===== src/rtl/frame_buffer_rotator_pkg.sv =====
// Shared constants and types for the N-buffer frame rotator.
// Swap-controller FSM states are exported so checkers can bind to them.
package frame_buffer_rotator_pkg;

  localparam int MAX_BUFFERS = 4;

  typedef logic [1:0] buffer_idx_t;

  typedef enum logic [1:0] {
    ROT_RESET   = 2'd0,
    ROT_DRAWING = 2'd1,
    ROT_STALLED = 2'd2
  } rotator_state_t;

endpackage


===== src/rtl/frame_buffer_rotator_free_buffer_picker.sv =====
// Combinational lowest-free-index encoder: returns the lowest buffer index
// not held by the display, the drawer (if valid) or the pending slot (if valid).
module free_buffer_picker #(
  parameter int NUM_BUFFERS = 3,
  parameter int IDX_W       = 2
) (
  input  logic [IDX_W-1:0] display_idx,
  input  logic [IDX_W-1:0] draw_idx,
  input  logic             draw_valid,
  input  logic [IDX_W-1:0] pending_idx,
  input  logic             pending_valid,
  output logic [IDX_W-1:0] free_idx,
  output logic             free_valid
);

  // Scan downwards so the last hit, i.e. the lowest free index, wins.
  always_comb begin
    free_idx   = '0;
    free_valid = 1'b0;
    for (int i = NUM_BUFFERS - 1; i >= 0; i--) begin
      if (!((IDX_W'(i) == display_idx) ||
            (draw_valid && (IDX_W'(i) == draw_idx)) ||
            (pending_valid && (IDX_W'(i) == pending_idx)))) begin
        free_idx   = IDX_W'(i);
        free_valid = 1'b1;
      end
    end
  end

endmodule


===== src/rtl/frame_buffer_rotator.sv =====
// N-buffer (2..4) swap controller: tracks displayed, drawn and pending buffers,
// with vsync-locked or tearing swaps and drop-oldest when the drawer runs ahead.
module frame_buffer_rotator
  import frame_buffer_rotator_pkg::*;
#(
  parameter int NUM_BUFFERS = 3,
  parameter int IDX_W       = (NUM_BUFFERS > 2) ? 2 : 1,
  parameter int CNT_W       = 16
) (
  input  logic             clk,
  input  logic             rstn,
  input  logic             vblank_start,
  input  logic             frame_done,
  input  logic             tear_mode,
  output logic [IDX_W-1:0] display_idx,
  output logic [IDX_W-1:0] draw_idx,
  output logic             draw_start,
  output logic             draw_busy,
  output logic             pending_valid,
  output logic [CNT_W-1:0] swap_count,
  output logic [CNT_W-1:0] drop_count,
  output logic             protocol_err,
  output rotator_state_t   state_dbg
);

  if (NUM_BUFFERS < 2 || NUM_BUFFERS > MAX_BUFFERS) begin : g_bad_num_buffers
    $error("frame_buffer_rotator: NUM_BUFFERS must be in 2..4");
  end

  rotator_state_t   state, state_n;
  logic [IDX_W-1:0] pending_idx, pending_idx_n;
  logic [IDX_W-1:0] display_n, draw_n;
  logic             pending_valid_n, draw_start_n, protocol_err_n;
  logic             swap_inc, drop_inc;
  logic [CNT_W-1:0] swap_n, drop_n;

  logic             vb_ok, fd_ok;
  logic [IDX_W-1:0] pick_disp, pick_pend, free_idx;
  logic             pick_pend_valid, free_valid;

  assign draw_busy = (state == ROT_DRAWING);
  assign state_dbg = state;
  assign vb_ok     = vblank_start & ~tear_mode;
  assign fd_ok     = frame_done & draw_busy;

  // Picker sees the display/pending ownership as it will be after this frame_done.
  always_comb begin
    pick_disp       = display_idx;
    pick_pend       = draw_idx;
    pick_pend_valid = 1'b1;
    if (vb_ok && pending_valid) begin
      pick_disp = pending_idx;
    end else if (vb_ok) begin
      pick_disp       = draw_idx;
      pick_pend_valid = 1'b0;
    end
  end

  free_buffer_picker #(
    .NUM_BUFFERS (NUM_BUFFERS),
    .IDX_W       (IDX_W)
  ) u_picker (
    .display_idx   (pick_disp),
    .draw_idx      (draw_idx),
    .draw_valid    (1'b0),
    .pending_idx   (pick_pend),
    .pending_valid (pick_pend_valid),
    .free_idx      (free_idx),
    .free_valid    (free_valid)
  );

  always_comb begin
    state_n         = state;
    display_n       = display_idx;
    draw_n          = draw_idx;
    pending_idx_n   = pending_idx;
    pending_valid_n = pending_valid;
    draw_start_n    = 1'b0;
    swap_inc        = 1'b0;
    drop_inc        = 1'b0;
    protocol_err_n  = protocol_err | (frame_done & ~draw_busy);

    case (state)
      ROT_RESET: begin
        state_n      = ROT_DRAWING;
        draw_start_n = 1'b1;
      end
      default: begin
        if (fd_ok && tear_mode) begin
          // Tearing swap: finished buffer goes straight to scan-out.
          display_n       = draw_idx;
          draw_n          = display_idx;
          draw_start_n    = 1'b1;
          swap_inc        = 1'b1;
          drop_inc        = pending_valid;
          pending_valid_n = 1'b0;
        end else if (fd_ok) begin
          if (vb_ok && pending_valid) begin
            display_n     = pending_idx;
            pending_idx_n = draw_idx;
            swap_inc      = 1'b1;
          end else if (vb_ok) begin
            display_n = draw_idx;
            swap_inc  = 1'b1;
          end else begin
            drop_inc        = pending_valid;
            pending_idx_n   = draw_idx;
            pending_valid_n = 1'b1;
          end
          if (free_valid) begin
            draw_n       = free_idx;
            draw_start_n = 1'b1;
            state_n      = ROT_DRAWING;
          end else begin
            state_n = ROT_STALLED;
          end
        end else if (vb_ok && pending_valid) begin
          display_n       = pending_idx;
          pending_valid_n = 1'b0;
          swap_inc        = 1'b1;
          // The buffer leaving scan-out is the one a stalled drawer resumes on.
          if (state == ROT_STALLED) begin
            draw_n       = display_idx;
            draw_start_n = 1'b1;
            state_n      = ROT_DRAWING;
          end
        end
      end
    endcase

    swap_n = (swap_inc && (swap_count != {CNT_W{1'b1}})) ? swap_count + CNT_W'(1) : swap_count;
    drop_n = (drop_inc && (drop_count != {CNT_W{1'b1}})) ? drop_count + CNT_W'(1) : drop_count;
  end

  always_ff @(posedge clk or negedge rstn) begin
    if (!rstn) begin
      state         <= ROT_RESET;
      display_idx   <= IDX_W'(0);
      draw_idx      <= IDX_W'(1);
      pending_idx   <= '0;
      pending_valid <= 1'b0;
      draw_start    <= 1'b0;
      swap_count    <= '0;
      drop_count    <= '0;
      protocol_err  <= 1'b0;
    end else begin
      state         <= state_n;
      display_idx   <= display_n;
      draw_idx      <= draw_n;
      pending_idx   <= pending_idx_n;
      pending_valid <= pending_valid_n;
      draw_start    <= draw_start_n;
      swap_count    <= swap_n;
      drop_count    <= drop_n;
      protocol_err  <= protocol_err_n;
    end
  end

endmodule

===== config.mk =====
export PLATFORM = asap7
export DESIGN_NAME = frame_buffer_rotator
export DESIGN_NICKNAME = d
export VERILOG_FILES = /design/src/rtl/frame_buffer_rotator_pkg.sv /design/src/rtl/frame_buffer_rotator_free_buffer_picker.sv /design/src/rtl/frame_buffer_rotator.sv
export SDC_FILE = /design/constraint.sdc
export NUM_CORES = 1
export LEC_CHECK = 0
export CORE_MARGIN = 1
export CORE_UTILIZATION = 45
export CORNER = TC
export CTS_CLUSTER_SIZE = 14
export DETAILED_ROUTE_END_ITERATION = 8
export DONT_BUFFER_PORTS = 1
export GPL_TIMING_DRIVEN = 0
export PLACE_DENSITY = 0.68
export SLEW_MARGIN = 20
export SYNTH_ARGS = -nofsm -noshare
export SYNTH_HDL_FRONTEND = slang
export SYNTH_SLANG_ARGS = --single-unit

===== constraint.sdc =====
# times in ps, capacitances in fF
create_clock -name clk -period 490 [get_ports clk]
set_input_delay 98 -clock clk [delete_from_list [all_inputs] [get_ports clk]]
set_output_delay 98 -clock clk [all_outputs]
set_load 2 [all_outputs]

==> reports/qor.yml, run 1 <==
placed_design:
  dp.cells: 337
  place_hpwl_um: 425
  gp_congestion: 0.516
  postPlaceCellArea_um2: 37.2
  place_ws_ps: 147
  io_buffers: 0
detailed_routing:
  m2_length_um: 218
  m4WireLength_um: 62
  dr.pass1.iters: 3
  dr_total_vias: 2103
  drt-total-wl_um: 558
  drtIter0Drc: 53
  routedWlPerCell_um: 1.62
  m3_length_um: 250
  route.detailed.drc: 0
  ant_nets: 0
  route.top_layer_used: "M5"
  viasPerCell: 6.10
sta:
  max_slew_margin: 0.768
  period_share: 0.660
  setup_slack_ps: 167
  slew_violations: 0
  fin_skew_ps: 6.37
  hold_viol_final: 0
  tightestPinTransition_ps: 74.2
  fmax_mhz: 3090
  setup_violations: 0
  hold_ws_ps: 11.8
  grt_setup_unrepaired: "no"
  period_needed_ps: 323
  timing.setup.tns_ps: 0
die:
  start_util: 0.467
  fp.dieArea_um2: 113
  core_area_um2: 71.9
  ioPinCount: 47
  die_w_um: 10.6
  die_h_um: 10.6
  placementRows: 31
power_and_ir_drop:
  p_int_mw: 0.193
  clkPwrFrac: 0.180
  p_seq_frac: 0.494
  power.leakage_nw: 23.1
  ir_drop_v: 0.00180
  p_sw_mw: 0.116
  comb_power_share: 0.326
  power_mw: 0.309
  powerDensity_nw_per_um2: 8140
  switching_share: 0.374
cts:
  postCtsSetupBuffers: 0
  cts_buffer_depth: 2
  cts_root_buf: "BUFx2"
  path_clk_slew_ps: 40
  numCtsBuffers: 5
  cts-htree-levels: 2
  cts-resized-gates: 0
  clk_latency_ps: 55
  cts_hold_buf: 0
  cts_tree: "done"
  clock_sinks: 42
final_layout:
  stdcell_count: 345
  fin_area_um2: 38.0
  antennaDiodeCount: 0
  fillers: 400
  syn2layout_area_growth_pct: 13.1
  multi_input_area_um2: 15.0
  regArea_um2: 15.9
  nets: 287
  final_util: 0.528
  drive_above_1_share: 0.219
critical_path:
  path_class: "register to register"
  start_kind: "register"
  crit_arrival_ps: 361
  end_kind: "register"
  path_max_fanout: 10
  crit_required_ps: 528
yosys:
  synth_largest_area_cell: "DFFASRHQNx1"
  synth_top_area_share: 0.474
  synth-seq-cells: 42
  yosysWarnings: 1
  ys_async_sr_fraction: 1.00
  ys_top_cells_by_area: "DFFASRHQNx1 (47%), XNOR2x2 (9.1%), INVx1 (6.0%), OR3x1 (4.4%), OR4x1 (4.3%)"
  synth_cells: 233
  syn_area_um2: 33.6
  synthTopCellsByCount: "INVx1 (46), DFFASRHQNx1 (42), XNOR2x2 (19)"
  synth_cell_types: 31
  yosys.cell_count.top_type: "INVx1"
  yosysSeqAreaShare: 0.474
  synth_area_per_cell_um2: 0.144
  synthFlopType: "DFFASRHQNx1"
global_routing:
  grt_start_max_net_pins: 43
  grt_overflow: 0
  grt_pass1_wl_um: 927
  grt_pass1_vias: 2016
  grt_use_total: 0.0634
job:
  max_cap_viol_count: 0
worst_hold_path:
  hp-class: "primary input to asynchronous set/reset pin"
run_status:
  status: "finished clean"
-- final cells by class --
class	instances	area share
tie cells	44	0.0507
inverters	46	0.0530
clock inverters	1	0.00269
plain buffers	7	0.0146
multi-input cells	136	0.395
well taps	62	0.0476
flip-flops and latches	42	0.419
clock buffers	7	0.0169
-- layout by cell type, fill, tap and decap left out, types with 2 or more instances in the layout --
cell type    instances
OR4x2                4
NOR2x1               9
NOR3x1               2
XNOR2x1              5
AND3x1               3
AND4x1               2
OR4x1               14
AO21x1              16
OA21x2               7
INVx1               46
TIEHIx1             43
AOI21x1              3
OR2x2                4
XNOR2x2             19
OR3x1               17
BUFx2               10
OAI21x1              7
DFFASRHQNx1         42
BUFx3                3
NAND2x1              6
AND2x2               9
-- cell families (layout without fill, tap and decap cells) --
family                 count (synthesis)  in the layout  synth area share
XOR/XNOR                              24             24             0.117
other                                  2             44           0.00261
buffers and inverters                 53             61            0.0764
flip-flops                            42             42             0.474
AND/OR/NAND/NOR                       73             73             0.208
AO/OA/AOI/OAI                         39             39             0.122
-- flip-flops by register name (all words and copies together), names as in the netlist --
name,cells
state_dbg,1
pending_valid,1
draw_idx,2
swap_count,16
protocol_err,1
pending_idx,2
drop_count,16
display_idx,2
draw_start,1
-- per-layer routing --
layer  track usage  vias to the layer above
M2           0.143                     1179
M1               -                      803
M7               0                        -
M3           0.121                       97
M5          0.0173                        0
M4          0.0303                       24
M6               0                        0
-- worst max-delay path, cell delays in order, from the launching register on --
cell         delay [ps]
DFFASRHQNx1          87
OR4x1                53
OR4x2                58
NOR2x1               44
OR5x2                43
XNOR2x1              21
-- worst paths after layout --
kind	startpoint	endpoint	slack (ps)	cells past startpoint
min in group clk	swap_count[15]	swap_count[15]	57	1
setup / recovery	drop_count[0]	drop_count[3]	167	5
setup reg to reg	drop_count[0]	drop_count[3]	167	5
max in group asynchronous	rstn	draw_idx[0]	445	0
hold reg to reg	swap_count[15]	swap_count[15]	57	1
hold / removal	rstn	swap_count[15]	12	0
-- power by group through the flow --
| stage | logic [mW] | clock network [mW] | registers [mW] |
|---|---|---|---|
| after floorplan | 0.0944 | 0 | 0.152 |
| after global placement | 0.101 | 0 | 0.156 |
| after global routing | 0.107 | 0.0603 | 0.155 |
| after CTS | 0.102 | 0.0573 | 0.153 |
| after detailed placement | 0.102 | 0 | 0.156 |
| final | 0.101 | 0.0556 | 0.153 |
Power figures use the tool's default switching activity.
==> run 2: changes to the inputs <==
==> constraint.sdc (replaced) <==
# times in ps, capacitances in fF
create_clock -name clk -period 300 [get_ports clk]
set_input_delay 60 -clock clk [delete_from_list [all_inputs] [get_ports clk]]
set_output_delay 60 -clock clk [all_outputs]
set_load 2 [all_outputs]
==> reports/qor.yml, run 2 (synthesis gave the netlist of run 1 again) <==
global_routing:
  grt_overflow: 0
  grt_start_max_net_pins: 43
  grt_pass1_vias: 2060
  grt_pass1_wl_um: 937
  grt_use_total: 0.0634
detailed_routing:
  dr_total_vias: 2173
  m4WireLength_um: 62
  dr.pass1.iters: 3
  m2_length_um: 211
  m3_length_um: 257
  ant_nets: 0
  drtIter0Drc: 59
  drt-total-wl_um: 558
  route.detailed.drc: 0
  viasPerCell: 6.16
  routedWlPerCell_um: 1.58
placed_design:
  gp_congestion: 0.516
  io_buffers: 0
  dp.cells: 337
  place_ws_ps: -29.3
  place_hpwl_um: 417
sta:
  slew_violations: 0
  fin_skew_ps: 6.37
  period_needed_ps: 291
  setup_slack_ps: 9.20
  hold_viol_final: 0
  tightestPinTransition_ps: 187
  timing.setup.tns_ps: 0
  max_slew_margin: 0.415
  period_share: 0.969
  setup_violations: 0
  grt_setup_unrepaired: "no"
  fmax_mhz: 3440
power_and_ir_drop:
  comb_power_share: 0.380
  switching_share: 0.373
  powerDensity_nw_per_um2: 13400
  ir_drop_v: 0.00247
  clkPwrFrac: 0.158
  p_sw_mw: 0.194
  power.leakage_nw: 24.3
  p_seq_frac: 0.462
  p_int_mw: 0.325
critical_path:
  start_kind: "register"
  cp_slowest_stage_delay_ps: 61
  crit_chain: "BUFx2 -> OR2x2 -> AO221x2 -> AO21x1 -> BUFx3 -> OR3x1 -> XNOR2x2"
  ff2ff_path_depth: 7
  ff2ff_setup_slack_ps: 9
  crit_required_ps: 342
  path_max_fanout: 8
  path_class: "register to register"
  r2r-start: "pending_valid"
  reg2reg_to: "swap_count[2]"
  crit_arrival_ps: 333
  end_kind: "register"
  crit_slowest_cell: "DFFASRHQNx1"
final_layout:
  multi_input_area_um2: 15.1
  stdcell_count: 353
  final_common_cell: "INVx1"
  drive_above_1_share: 0.247
  antennaDiodeCount: 0
  syn2layout_area_growth_pct: 15.4
  nets: 296
  regArea_um2: 15.9
  largestRegisters: "drop_count: 16 flops, swap_count: 16 flops"
  fillers: 387
  final_cell_mix: "INVx1 (46), TIEHIx1 (43), DFFASRHQNx1 (42), XNOR2x2 (19), OR3x1 (17)"
cts:
  cts_buffer_depth: 2
  clk_latency_ps: 54
  clock_sinks: 42
  cts-htree-levels: 2
  path_clk_slew_ps: 38
  cts_tree: "done"
  cts_root_buf: "BUFx2"
  numCtsBuffers: 5
worst_hold_path:
  holdPathEnd: "pending_idx[1]"
  hp-class: "primary input to register"
  hp-start: "vblank_start"
  hold_depth: 2
die:
  die_w_um: 10.6
  fp.dieArea_um2: 113
  placementRows: 31
  ioPinCount: 47
  core_area_um2: 71.9
  die_h_um: 10.6
  start_util: 0.467
run_status:
  status: "finished clean"
job:
  max_cap_viol_count: 0
-- run 2: cell count changes in the layout (fill, tap and decap cells not counted) --
cell	previous run	this run
BUFx8	0	1
BUFx10	1	0
NOR2x2	0	1
BUFx6f	0	1
AO221x1	1	0
BUFx3	3	10
NOR2x1	9	8
AO221x2	0	1
INVx5	1	0
INVx3	0	1
-- run 2: worst max-delay path by stage --
stage	from	to	slack [ps]	cells after the start
floorplan	drop_count[0]	drop_count[13]	-6	5
global placement	drop_count[0]	drop_count[3]	-27	5
detailed placement	drop_count[0]	drop_count[3]	-29	5
CTS	drop_count[0]	drop_count[3]	0.9	6
global route	drop_count[3]	drop_count[13]	1	5
finish	pending_valid	swap_count[2]	9	7
-- run 2: area by class of cell --
class / count / share of cell area
plain buffers: 7 / 0.0143
clock buffers: 6 / 0.0139
clock inverters: 1 / 0.00188
inverters: 46 / 0.0519
multi-input cells: 136 / 0.389
flip-flops and latches: 42 / 0.411
well taps: 62 / 0.0467
tie cells: 44 / 0.0497
repair buffers: 9 / 0.0215
-- run 2: through the flow --
stage	instance area, um2	hold slack, ps	utilization	power [mW]
2_1_floorplan	35.4	33.3	-	0.402
3_3_place_gp	37.2	39.7	0.518	0.419
3_5_place_dp	37.2	39.7	0.518	0.421
4_1_cts	38.6	17.4	0.538	0.521
5_1_grt	38.7	17.1	0.539	0.539
6_report	38.7	19.6	0.539	0.519
-- run 2: timing repair --
action                                 in CTS  in global routing
endpoints found under the hold margin      42                  0
pin swaps                                   1                  2
hold buffers                                1                  0
setup buffers                               7                  1
resized for setup                           1                  1
setup endpoints to repair                  14                  7
-- run 2: per-layer routing --
| metal | vias up | global-route usage | share of wire |
|---|---|---|---|
| M1 | 822 | - | - |
| M2 | 1205 | 0.139 | 0.38 |
| M3 | 119 | 0.125 | 0.46 |
| M4 | 27 | 0.0281 | 0.11 |
| M5 | 0 | 0.0176 | 0.047 |
| M6 | 0 | 0 | 0 |
| M7 | - | 0 | 0 |
-- run 2: critical path, delay by kind of cell (launching register included) --
family / cells / cell delay [ps]
AOI/OAI and AO/OA: 2 / 69
and+or+nand+nor: 2 / 61
DFF: 1 / 61
buffers and inverters: 2 / 56
xor gates and xnor gates: 1 / 30
-- run 2: power by group through the flow --
stage,registers [mW],logic (mW),clock network (mW)
after global placement,0.255,0.164,0
final,0.240,0.197,0.0822
after detailed placement,0.255,0.166,0
after floorplan,0.248,0.154,0
after CTS,0.240,0.198,0.0833
after global routing,0.243,0.208,0.0879
==> run 3: changes to the inputs <==
--- a/config.mk
+++ b/config.mk
@@ -6,13 +6,13 @@
 export NUM_CORES = 1
 export LEC_CHECK = 0
 export CORE_MARGIN = 1
-export CORE_UTILIZATION = 45
+export CORE_UTILIZATION = 41
 export CORNER = TC
 export CTS_CLUSTER_SIZE = 14
 export DETAILED_ROUTE_END_ITERATION = 8
 export DONT_BUFFER_PORTS = 1
 export GPL_TIMING_DRIVEN = 0
-export PLACE_DENSITY = 0.68
+export PLACE_DENSITY = 0.64
 export SLEW_MARGIN = 20
 export SYNTH_ARGS = -nofsm -noshare
 export SYNTH_HDL_FRONTEND = slang
==> reports/qor.yml, run 3 (synthesis gave the netlist of run 1 again) <==
run_status:
  status: "finished clean"
detailed_routing:
  dr_total_vias: 2170
  routedWlPerCell_um: 1.66
  dr.pass1.iters: 2
  drtIter0Drc: 50
  drt-total-wl_um: 592
  ant_nets: 0
  viasPerCell: 6.10
  route.detailed.drc: 0
sta:
  grt_setup_unrepaired: "yes"
  fin_skew_ps: 6.40
  max_slew_margin: 0.421
  tightestPinTransition_ps: 185
  fmax_mhz: 3380
  setup_slack_ps: 4.42
  period_needed_ps: 296
  setup_violations: 0
  slew_violations: 0
  hold_viol_final: 0
  period_share: 0.985
die:
  fp.dieArea_um2: 122
  ioPinCount: 47
  placementRows: 33
  die_h_um: 11.0
  start_util: 0.418
  die_w_um: 11.0
  core_area_um2: 80.4
power_and_ir_drop:
  ir_drop_v: 0.00251
  power.leakage_nw: 24.0
  power_mw: 0.516
  powerDensity_nw_per_um2: 13300
final_layout:
  syn2layout_area_growth_pct: 15.3
  fillers: 465
  final_common_cell: "INVx1"
  regArea_um2: 15.9
  multi_input_area_um2: 15.1
  drive_above_1_share: 0.245
  largestRegisters: "drop_count: 16 flops, swap_count: 16 flops"
  antennaDiodeCount: 0
  final_cell_mix: "INVx1 (46), TIEHIx1 (43), DFFASRHQNx1 (42), XNOR2x2 (19), OR3x1 (17)"
  nets: 295
cts:
  numCtsBuffers: 5
  path_clk_slew_ps: 40
  cts_root_buf: "BUFx2"
  cts-htree-levels: 2
  cts_tree: "done"
  cts_buffer_depth: 2
  clk_latency_ps: 55
  clock_sinks: 42
placed_design:
  place_ws_ps: -25.3
  gp_congestion: 0.506
  place_hpwl_um: 431
  io_buffers: 0
critical_path:
  path_max_fanout: 4
  path_class: "register to register"
  crit_required_ps: 334
  end_kind: "register"
  crit_arrival_ps: 329
  start_kind: "register"
global_routing:
  grt_start_max_net_pins: 43
  grt_use_total: 0.0606
  grt_overflow: 0
  grt_pass1_vias: 2077
  grt_pass1_wl_um: 966
job:
  max_cap_viol_count: 0
worst_hold_path:
  hp-class: "primary input to register"
run 3: changes by cell type in the layout (fill, tap and decap cells not counted), sizes merged:
cell	change
BUF	-1
run 3: per-layer routing:
metal,track usage,routed length [um],up-vias
M1,-,-,820
M6,0,0,0
M3,0.126,284,101
M2,0.129,227,1221
M5,0.0126,20,0
M4,0.0279,59,28
M7,0,0,-
run 3: final timing paths:
kind                       slack (ps)      startpoint  cells past startpoint        endpoint
max reg2reg                         4   drop_count[0]                      5  drop_count[13]
min in group asynchronous          39            rstn                      1  pending_idx[0]
min                                21    vblank_start                      2  pending_idx[1]
min reg2reg                        57  swap_count[15]                      1  swap_count[15]
max in group asynchronous         187            rstn                      1     draw_idx[0]
max                                 4   drop_count[0]                      5  drop_count[13]
run 3: worst max-delay path, cell delays in order (launching register included):
cell,delay (ps)
DFFASRHQNx1,69
OR4x1,50
OR4x2,53
OR4x1,47
OR4x1,42
XNOR2x1,14
run 3: through the flow:
stage | hold WS, ps | setup TNS (ps) | utilization | instance area (um2) | cells
6_report | 20.8 | 0 | 0.482 | 38.7 | 356
5_1_grt | 18.4 | -3.46 | 0.482 | 38.7 | 356
4_1_cts | 16.1 | -2.01 | 0.479 | 38.5 | 354
3_5_place_dp | 38.3 | -137 | 0.465 | 37.3 | 341
3_3_place_gp | 38.4 | -136 | 0.465 | 37.3 | 341
2_1_floorplan | 33.3 | -15.9 | - | 35.4 | 275
run 3: what timing repair did:
item / in CTS / in global routing
setup buffers: 5 / 2
hold buffers: 1 / 0
gates resized for setup: 1 / 1
pin swaps: 0 / 1
hold endpoints to repair: 42 / 0
endpoints found under the setup margin: 15 / 5
run 3: report_power, final:
part | switching [mW] | total, mW | internal (mW)
logic | 0.105 | 0.194 | 0.0884
clock network | 0.0528 | 0.0824 | 0.0297
registers | 0.0361 | 0.240 | 0.204
total | 0.194 | 0.516 | 0.322
run 3: layout make-up:
type	count	share of cell area
sequential	42	0.411
multi-input combinational	136	0.389
timing repair buffer	8	0.0177
tap	66	0.0497
clock buffer	6	0.0139
buffer	7	0.0143
inverter	46	0.0520
tie	44	0.0497
clock inverter	1	0.00188
